--- config.mk ---
export PLATFORM = asap7
export DESIGN_NAME = rx_core_tune_sequencer_flat
export DESIGN_NICKNAME = d
export VERILOG_FILES = /design/src/rtl/rx_core_pkg.sv /design/src/rtl/rx_core_tune_sequencer_if.sv /design/src/rtl/rx_core_tune_sequencer_tune_table.sv /design/src/rtl/rx_core_tune_sequencer.sv /design/src/flat_wrapper.sv
export SDC_FILE = /design/constraint.sdc
export NUM_CORES = 2
export LEC_CHECK = 0
export BUFFER_PORTS_ARGS = -buffer_cell BUFx2_ASAP7_75t_R
export CORE_ASPECT_RATIO = 1.25
export CORE_MARGIN = 1
export CORE_UTILIZATION = 35
export CORNER = TC
export DETAILED_ROUTE_END_ITERATION = 10
export PLACE_DENSITY_LB_ADDON = 0.12
export SLEW_MARGIN = 25
export SYNTH_ARGS = -nofsm -noshare
export SYNTH_HDL_FRONTEND = slang
export SYNTH_HIERARCHICAL = 1
export SYNTH_MINIMUM_KEEP_SIZE = 0
export SYNTH_SLANG_ARGS = --single-unit
--- constraint.sdc ---
# times in ps, capacitances in fF
create_clock -name clock -period 360 [get_ports clock]
set_input_delay 0 -clock clock [delete_from_list [all_inputs] [get_ports clock]]
set_output_delay 0 -clock clock [all_outputs]
set_load 0.5 [all_outputs]
--- src/rtl/rx_core_pkg.sv ---
// Shared definitions for the rx_core tuning sequencer.
//   - table write field codes
//   - sequencer state encoding
//   - tune_entry_t: one hop-table entry (5 + 6x16 = 101 bits)
package rx_core_pkg;

    localparam logic [2:0] FLD_OSEL = 3'd0;
    localparam logic [2:0] FLD_DDC1 = 3'd1;
    localparam logic [2:0] FLD_DDC2 = 3'd2;
    localparam logic [2:0] FLD_DDC3 = 3'd3;
    localparam logic [2:0] FLD_DUC1 = 3'd4;
    localparam logic [2:0] FLD_DUC2 = 3'd5;
    localparam logic [2:0] FLD_DUC3 = 3'd6;
    localparam logic [2:0] FLD_NONE = 3'd7;

    typedef enum logic [1:0] {
        StIdle  = 2'd0,
        StLoad  = 2'd1,
        StDwell = 2'd2
    } tune_state_e;

    typedef struct packed {
        logic [4:0]  osel;
        logic [15:0] ddc1;
        logic [15:0] ddc2;
        logic [15:0] ddc3;
        logic [15:0] duc1;
        logic [15:0] duc2;
        logic [15:0] duc3;
    } tune_entry_t;

endpackage

--- src/rtl/rx_core_tune_sequencer_if.sv ---
// Bus between the PS-side register bank (master) and the tuning sequencer (slave).
//   cfg_wr_*            : table write port, one write per cycle
//   start/stop/loop_en  : run control pulses and loop enable
//   last_index/dwell    : run parameters, sampled on start
//   output_select, ddc*/duc*_phase_inc, hop_strobe, entry_index, busy : to rx_core
interface rx_core_tune_sequencer_if #(
    parameter int unsigned DEPTH   = 8,
    parameter int unsigned ADDR_W  = $clog2(DEPTH),
    parameter int unsigned DWELL_W = 24
);
    logic               cfg_wr_en;
    logic [ADDR_W-1:0]  cfg_wr_addr;
    logic [2:0]         cfg_wr_field;
    logic [15:0]        cfg_wr_data;
    logic               start;
    logic               stop;
    logic               loop_en;
    logic [ADDR_W-1:0]  last_index;
    logic [DWELL_W-1:0] dwell_cycles;

    logic [4:0]         output_select;
    logic [15:0]        ddc1_phase_inc;
    logic [15:0]        ddc2_phase_inc;
    logic [15:0]        ddc3_phase_inc;
    logic [15:0]        duc1_phase_inc;
    logic [15:0]        duc2_phase_inc;
    logic [15:0]        duc3_phase_inc;
    logic               hop_strobe;
    logic [ADDR_W-1:0]  entry_index;
    logic               busy;

    modport master (
        output cfg_wr_en, cfg_wr_addr, cfg_wr_field, cfg_wr_data,
        output start, stop, loop_en, last_index, dwell_cycles,
        input  output_select, ddc1_phase_inc, ddc2_phase_inc, ddc3_phase_inc,
        input  duc1_phase_inc, duc2_phase_inc, duc3_phase_inc,
        input  hop_strobe, entry_index, busy
    );

    modport slave (
        input  cfg_wr_en, cfg_wr_addr, cfg_wr_field, cfg_wr_data,
        input  start, stop, loop_en, last_index, dwell_cycles,
        output output_select, ddc1_phase_inc, ddc2_phase_inc, ddc3_phase_inc,
        output duc1_phase_inc, duc2_phase_inc, duc3_phase_inc,
        output hop_strobe, entry_index, busy
    );

endinterface

--- src/rtl/rx_core_tune_sequencer_tune_table.sv ---
// tune_table: DEPTH x 101-bit hop table with per-field writes and a registered
// read port. The read register is the block's tuning output register, so an
// entry is applied to all seven outputs on a single edge.
//   clk_i, rst_ni          : clock, async active-low reset (clears table and read reg)
//   wr_en_i/addr/field/data: field write; field 7 and out-of-range addresses dropped
//   rd_en_i, rd_idx_i      : load entry rd_idx_i into rd_data_o on the next edge
//   rd_data_o              : currently applied entry
module tune_table
    import rx_core_pkg::*;
#(
    parameter int unsigned DEPTH  = 8,
    parameter int unsigned ADDR_W = $clog2(DEPTH)
) (
    input  logic              clk_i,
    input  logic              rst_ni,
    input  logic              wr_en_i,
    input  logic [ADDR_W-1:0] wr_addr_i,
    input  logic [2:0]        wr_field_i,
    input  logic [15:0]       wr_data_i,
    input  logic              rd_en_i,
    input  logic [ADDR_W-1:0] rd_idx_i,
    output tune_entry_t       rd_data_o
);

    tune_entry_t table_q [DEPTH];
    tune_entry_t table_d [DEPTH];
    tune_entry_t rd_q;

    always_comb begin
        table_d = table_q;
        if (wr_en_i && (int'(wr_addr_i) < DEPTH)) begin
            unique case (wr_field_i)
                FLD_OSEL: table_d[wr_addr_i].osel = wr_data_i[4:0];
                FLD_DDC1: table_d[wr_addr_i].ddc1 = wr_data_i;
                FLD_DDC2: table_d[wr_addr_i].ddc2 = wr_data_i;
                FLD_DDC3: table_d[wr_addr_i].ddc3 = wr_data_i;
                FLD_DUC1: table_d[wr_addr_i].duc1 = wr_data_i;
                FLD_DUC2: table_d[wr_addr_i].duc2 = wr_data_i;
                FLD_DUC3: table_d[wr_addr_i].duc3 = wr_data_i;
                default:  ;
            endcase
        end
    end

    // Read uses table_q, so a write landing on the load edge is seen next visit.
    always_ff @(posedge clk_i or negedge rst_ni) begin
        if (!rst_ni) begin
            table_q <= '{default: '0};
            rd_q    <= '0;
        end else begin
            table_q <= table_d;
            if (rd_en_i) begin
                rd_q <= table_q[rd_idx_i];
            end
        end
    end

    assign rd_data_o = rd_q;

endmodule

--- src/rtl/rx_core_tune_sequencer.sv ---
// rx_core_tune_sequencer: hop-table controller driving the rx_core tuning inputs.
// On start it steps entries 0..last_index, applying each entry atomically
// (hop_strobe marks the first cycle) and holding it for max(dwell,1)+1 clocks
// per hop, optionally looping. stop aborts; outputs keep their last values.
//   clock, resetn : datapath clock, async active-low reset
//   bus           : rx_core_tune_sequencer_if.slave (config, control, tuning outputs)
module rx_core_tune_sequencer
    import rx_core_pkg::*;
#(
    parameter int unsigned DEPTH   = 8,
    parameter int unsigned ADDR_W  = $clog2(DEPTH),
    parameter int unsigned DWELL_W = 24
) (
    input logic                     clock,
    input logic                     resetn,
    rx_core_tune_sequencer_if.slave bus
);

    tune_state_e        state_q, state_d;
    logic [ADDR_W-1:0]  idx_q, idx_d;
    logic [ADDR_W-1:0]  last_q, last_d;
    logic [ADDR_W-1:0]  entry_index_q, entry_index_d;
    logic [DWELL_W-1:0] cnt_q, cnt_d;
    logic [DWELL_W-1:0] dwell_q, dwell_d;
    logic               loop_q, loop_d;
    logic               strobe_q, strobe_d;
    logic               load;
    tune_entry_t        applied;

    always_comb begin
        state_d       = state_q;
        idx_d         = idx_q;
        last_d        = last_q;
        entry_index_d = entry_index_q;
        cnt_d         = cnt_q;
        dwell_d       = dwell_q;
        loop_d        = loop_q;
        strobe_d      = 1'b0;
        load          = 1'b0;

        unique case (state_q)
            StIdle: begin
                if (bus.start) begin
                    dwell_d = bus.dwell_cycles;
                    loop_d  = bus.loop_en;
                    last_d  = (int'(bus.last_index) > DEPTH - 1) ? ADDR_W'(DEPTH - 1)
                                                                  : bus.last_index;
                    idx_d   = '0;
                    state_d = StLoad;
                end
            end
            StLoad: begin
                if (bus.stop) begin
                    state_d = StIdle;
                end else begin
                    load          = 1'b1;
                    strobe_d      = 1'b1;
                    entry_index_d = idx_q;
                    // dwell of 0 behaves like 1: one DWELL cycle per hop minimum
                    cnt_d   = (dwell_q == '0) ? '0 : dwell_q - DWELL_W'(1);
                    state_d = StDwell;
                end
            end
            StDwell: begin
                if (bus.stop) begin
                    state_d = StIdle;
                end else if (cnt_q == '0) begin
                    if (idx_q != last_q) begin
                        idx_d   = idx_q + ADDR_W'(1);
                        state_d = StLoad;
                    end else if (loop_q) begin
                        idx_d   = '0;
                        state_d = StLoad;
                    end else begin
                        state_d = StIdle;
                    end
                end else begin
                    cnt_d = cnt_q - DWELL_W'(1);
                end
            end
            default: state_d = StIdle;
        endcase
    end

    always_ff @(posedge clock or negedge resetn) begin
        if (!resetn) begin
            state_q       <= StIdle;
            idx_q         <= '0;
            last_q        <= '0;
            entry_index_q <= '0;
            cnt_q         <= '0;
            dwell_q       <= '0;
            loop_q        <= 1'b0;
            strobe_q      <= 1'b0;
        end else begin
            state_q       <= state_d;
            idx_q         <= idx_d;
            last_q        <= last_d;
            entry_index_q <= entry_index_d;
            cnt_q         <= cnt_d;
            dwell_q       <= dwell_d;
            loop_q        <= loop_d;
            strobe_q      <= strobe_d;
        end
    end

    tune_table #(
        .DEPTH  (DEPTH),
        .ADDR_W (ADDR_W)
    ) u_tune_table (
        .clk_i      (clock),
        .rst_ni     (resetn),
        .wr_en_i    (bus.cfg_wr_en),
        .wr_addr_i  (bus.cfg_wr_addr),
        .wr_field_i (bus.cfg_wr_field),
        .wr_data_i  (bus.cfg_wr_data),
        .rd_en_i    (load),
        .rd_idx_i   (idx_q),
        .rd_data_o  (applied)
    );

    assign bus.output_select  = applied.osel;
    assign bus.ddc1_phase_inc = applied.ddc1;
    assign bus.ddc2_phase_inc = applied.ddc2;
    assign bus.ddc3_phase_inc = applied.ddc3;
    assign bus.duc1_phase_inc = applied.duc1;
    assign bus.duc2_phase_inc = applied.duc2;
    assign bus.duc3_phase_inc = applied.duc3;
    assign bus.hop_strobe     = strobe_q;
    assign bus.entry_index    = entry_index_q;
    assign bus.busy           = (state_q != StIdle);

endmodule

--- src/flat_wrapper.sv ---
// flat-port wrapper written by rule: the top's interface ports become plain ports
module rx_core_tune_sequencer_flat import rx_core_pkg::*;
#(
    parameter int unsigned DEPTH   = 8,
    parameter int unsigned ADDR_W  = $clog2(DEPTH),
    parameter int unsigned DWELL_W = 24
)
  (clock, resetn, bus_cfg_wr_en, bus_cfg_wr_addr, bus_cfg_wr_field, bus_cfg_wr_data, bus_start, bus_stop, bus_loop_en, bus_last_index, bus_dwell_cycles, bus_output_select, bus_ddc1_phase_inc, bus_ddc2_phase_inc, bus_ddc3_phase_inc, bus_duc1_phase_inc, bus_duc2_phase_inc, bus_duc3_phase_inc, bus_hop_strobe, bus_entry_index, bus_busy);
  rx_core_tune_sequencer_if #(.DEPTH(DEPTH), .ADDR_W(ADDR_W), .DWELL_W(DWELL_W)) bus_i ();
  input logic clock;
  input logic resetn;
  input wire logic [$bits(bus_i.cfg_wr_en)-1:0] bus_cfg_wr_en;
  input wire logic [$bits(bus_i.cfg_wr_addr)-1:0] bus_cfg_wr_addr;
  input wire logic [$bits(bus_i.cfg_wr_field)-1:0] bus_cfg_wr_field;
  input wire logic [$bits(bus_i.cfg_wr_data)-1:0] bus_cfg_wr_data;
  input wire logic [$bits(bus_i.start)-1:0] bus_start;
  input wire logic [$bits(bus_i.stop)-1:0] bus_stop;
  input wire logic [$bits(bus_i.loop_en)-1:0] bus_loop_en;
  input wire logic [$bits(bus_i.last_index)-1:0] bus_last_index;
  input wire logic [$bits(bus_i.dwell_cycles)-1:0] bus_dwell_cycles;
  output wire logic [$bits(bus_i.output_select)-1:0] bus_output_select;
  output wire logic [$bits(bus_i.ddc1_phase_inc)-1:0] bus_ddc1_phase_inc;
  output wire logic [$bits(bus_i.ddc2_phase_inc)-1:0] bus_ddc2_phase_inc;
  output wire logic [$bits(bus_i.ddc3_phase_inc)-1:0] bus_ddc3_phase_inc;
  output wire logic [$bits(bus_i.duc1_phase_inc)-1:0] bus_duc1_phase_inc;
  output wire logic [$bits(bus_i.duc2_phase_inc)-1:0] bus_duc2_phase_inc;
  output wire logic [$bits(bus_i.duc3_phase_inc)-1:0] bus_duc3_phase_inc;
  output wire logic [$bits(bus_i.hop_strobe)-1:0] bus_hop_strobe;
  output wire logic [$bits(bus_i.entry_index)-1:0] bus_entry_index;
  output wire logic [$bits(bus_i.busy)-1:0] bus_busy;
  assign bus_i.cfg_wr_en = bus_cfg_wr_en;
  assign bus_i.cfg_wr_addr = bus_cfg_wr_addr;
  assign bus_i.cfg_wr_field = bus_cfg_wr_field;
  assign bus_i.cfg_wr_data = bus_cfg_wr_data;
  assign bus_i.start = bus_start;
  assign bus_i.stop = bus_stop;
  assign bus_i.loop_en = bus_loop_en;
  assign bus_i.last_index = bus_last_index;
  assign bus_i.dwell_cycles = bus_dwell_cycles;
  assign bus_output_select = bus_i.output_select;
  assign bus_ddc1_phase_inc = bus_i.ddc1_phase_inc;
  assign bus_ddc2_phase_inc = bus_i.ddc2_phase_inc;
  assign bus_ddc3_phase_inc = bus_i.ddc3_phase_inc;
  assign bus_duc1_phase_inc = bus_i.duc1_phase_inc;
  assign bus_duc2_phase_inc = bus_i.duc2_phase_inc;
  assign bus_duc3_phase_inc = bus_i.duc3_phase_inc;
  assign bus_hop_strobe = bus_i.hop_strobe;
  assign bus_entry_index = bus_i.entry_index;
  assign bus_busy = bus_i.busy;
  rx_core_tune_sequencer #(.DEPTH(DEPTH), .ADDR_W(ADDR_W), .DWELL_W(DWELL_W)) u_core (.clock(clock), .resetn(resetn), .bus(bus_i));
endmodule
==> flow_summary.yaml <==
yosys:
  syn_area_per_cell_sq_um: 0.1491
  ys_ff_latch: 970
  netlist_instances: 4974
  ys_seq_area_share_pct: 49.58
  ys.flop_type: "DFFASRHQNx1"
  yosysUniqueCellTypes: 46
  async_flop_share_pct: 100.0
  syn-cell-area_sq_um: 741.6
  synth-warning-count: 34
timing:
  post-route-period-util_pct: 96.09
  setup_slack_ps: 14.06
  min_period_ps: 345.9
  worst_slew_pin_slew_ps: 235.9
  tns_ps: 0
  setup_violations: 0
  final-hold-violation-count: 0
  skew_ps: 13.07
  fmax_mhz: 2891
  slew_violations: 0
  rsz0062_at_grt: "no"
  slew-limit-headroom_pct: 26.29
route:
  drtIter0Drc: 1124
  drc: 0
  totalWireLength_microns: 21120
  vias: 53170
  via_per_inst: 7.926
  ant_nets: 0
  drt_pass1_iterations: 4
  wl_per_cell_microns: 3.148
final_layout:
  drive_gt1_share_pct: 23.66
  final_cell_mix: "NAND2x1 (1,149), DFFASRHQNx1 (970), TIEHIx1 (970), AO21x1 (548), BUFx2 (422)"
  layout_commonest_cell: "NAND2x1"
  instances_no_fill: 6709
  syn2layout_area_growth_pct: 14.89
  diodes: 0
  nets: 6243
grt:
  grt.overflow.total: 0
  grt_pass1_wl_microns: 30380
  grt_usage_pct: 10.68
  grt_max_degree: 136
  first_global_vias: 46290
power:
  power.density_nw_per_um2: 12400
  ir_drop_mv: 6.410
  power.internal_mw: 7.082
  pwr-share-seq_pct: 40.0
  p_comb_share_pct: 31.1
  switchingPower_mw: 3.478
  clkPwrFrac_pct: 28.9
  p_sw_share_pct: 32.94
  leakagePower_nw: 628.6
  power.total_mw: 10.56
clock_network:
  worstSkewPairLatency_ps: 100
  clockBufferDepth: 3
  root_buffer: "BUFx16f"
  cts_made_buffers: 56
  ctsResizeCount: 0
  cts.reportedPaths.clkPinSlew_ps: 16
  htreeDepth: 2
  clock_sinks: 970
  tritoncts: "built"
worst_setup_path:
  critPathMaxStageDelay_ps: 83
  critPathTopFamily: "buffers and inverters"
  crit_path_end_kind: "flip-flop"
  critPathBufInv: 3
  crit_chain: "INVx4 > INVx8 > BUFx10 > NAND2x1 > AO33x2 > OA31x2"
  critPathLaunchType: "flip-flop"
  critPathMaxFanout: 39
  arrival_ps: 421
  crit_type: "flip-flop to flip-flop"
  cp.required_ps: 435
  cp_slowest_cell: "DFFASRHQNx1"
hold_path:
  hold_path.class: "primary input to flip-flop"
die:
  rows: 190
  die_h_microns: 53.46
  core_sq_um: 2108
  dieArea_sq_um: 2308
  ioPinCount: 161
  fp.dieW_microns: 43.17
  start_util_pct: 35.18
status:
  outcome: "finished clean"
run:
  drv_cap: 0
placed_design:
  dp_hpwl_microns: 12730
  globalplace.congestion: 0.5545
  pre_cts_ws_ps: 29.55
  dp_cells: 6343
  portBuffers: 160
power by group through the flow:
stage	Clock [mW]	Combinational, mW	Sequential, mW
global route	3.18	3.45	4.26
global placement	0	3.17	4.30
finish	3.06	3.28	4.22
floorplan	0	2.53	4.20
CTS	3.09	3.28	4.23
detailed placement	0	3.18	4.29
worst register-to-register path, stage delays in order (launching register included):
cell and delay, ps:
DFFASRHQNx1 83, INVx4 34, INVx8 33, BUFx10 78
NAND2x1 39, AO33x2 34, OA31x2 27
routing by layer:
layer  wire [microns]  vias up  GRT usage (%)
M4               1406      204          1.467
M2               8479    32140          26.03
M6                  0        0              0
M7                  0        -              0
M5                281        0          1.093
M1                  -    18230              -
M3              10950     2600          23.23
what timing repair did:
| item | in CTS | in global routing |
|---|---|---|
| endpoints found under the hold margin | 1380 | 52 |
| hold buffers | 251 | 6 |
| setup buffers | 0 | 0 |
final cells by class:
class                   instances  area (sq um)
well taps                     476         13.88
clock inverters                13         1.196
inverters                     336         14.99
multi-input cells            3188         320.6
fillers                     10280          1256
flip-flops and latches        970         367.7
repair buffers                666         61.27
clock buffers                  90         29.92
tie cells                     970         42.43
cell families (layout without fill, tap and decap cells):
group           Yosys count  after routing  synth area share, %
other cells               2            970              0.01180
flops                   970            970                49.58
simple gates           1650           1650                19.79
xor+xnor                 22             22               0.4758
buf+inv                 814           1105                7.170
compound gates         1516           1516                22.97
sequential cells by signal (all words and copies together) (netlist names):
signal and count:
u_core/last_q 3, u_core/dwell_q 24, u_core/u_tune_table/table_q 808, u_core/u_tune_table/rd_data_o 101
u_core/loop_q 1, u_core/bus.entry_index 3, u_core/idx_q 3, u_core/cnt_q 24
u_core/state_q 2, u_core/bus.hop_strobe 1
final timing paths:
path                                  startpoint                                end  slack [ps]  cells after the start
worst min register to register  u_core/cnt_q[15]                   u_core/cnt_q[15]          61                      1
min in group asynchronous                 resetn                 u_core/dwell_q[18]          13                      7
max in group asynchronous                 resetn   u_core/u_tune_table/table_q[182]         106                     11
worst min-delay path                   bus_start                  u_core/state_q[0]          11                      6
worst max-delay path             u_core/idx_q[0]  u_core/u_tune_table/rd_data_o[82]          14                      6
worst max register to register   u_core/idx_q[0]  u_core/u_tune_table/rd_data_o[82]          14                      6
synth_stat cells (3+ instances only):
cell type,n,area share [%]
AND2x2,30,0.35
AND3x1,241,2.8
AND4x1,32,0.44
AND4x2,4,0.063
AND5x1,9,0.14
AO21x1,548,6.5
AO221x1,5,0.098
AO32x1,87,1.4
AO33x2,117,2.3
AOI21x1,219,3.4
AOI22x1,9,0.18
BUFx12f,4,0.14
BUFx2,363,3.6
BUFx3,85,1.0
BUFx4f,10,0.16
BUFx6f,14,0.28
DFFASRHQNx1,970,50
INVx1,330,1.9
INVx2,5,0.039
NAND2x1,1149,14
NAND3x1,3,0.065
NOR2x1,133,1.6
OA211x2,9,0.14
OA21x2,394,5.4
OA31x2,104,3.1
OAI21x1,3,0.047
OAI22x1,16,0.31
OR2x2,7,0.083
OR3x1,7,0.083
OR4x1,11,0.15
OR5x1,16,0.25
XNOR2x2,18,0.39
XOR2x2,4,0.087
stage by stage:
step           hold WS [ps]  instance area (sq um)  util [%]
6_report              10.54                  852.0     40.42
5_1_grt               6.592                  852.0     40.42
4_1_cts              0.9701                  849.7     40.31
3_5_place_dp          11.12                  800.3     37.96
3_3_place_gp          11.71                  800.3     37.96
2_1_floorplan        -21.16                  784.0         -
(Power assumes the default switching activity.)
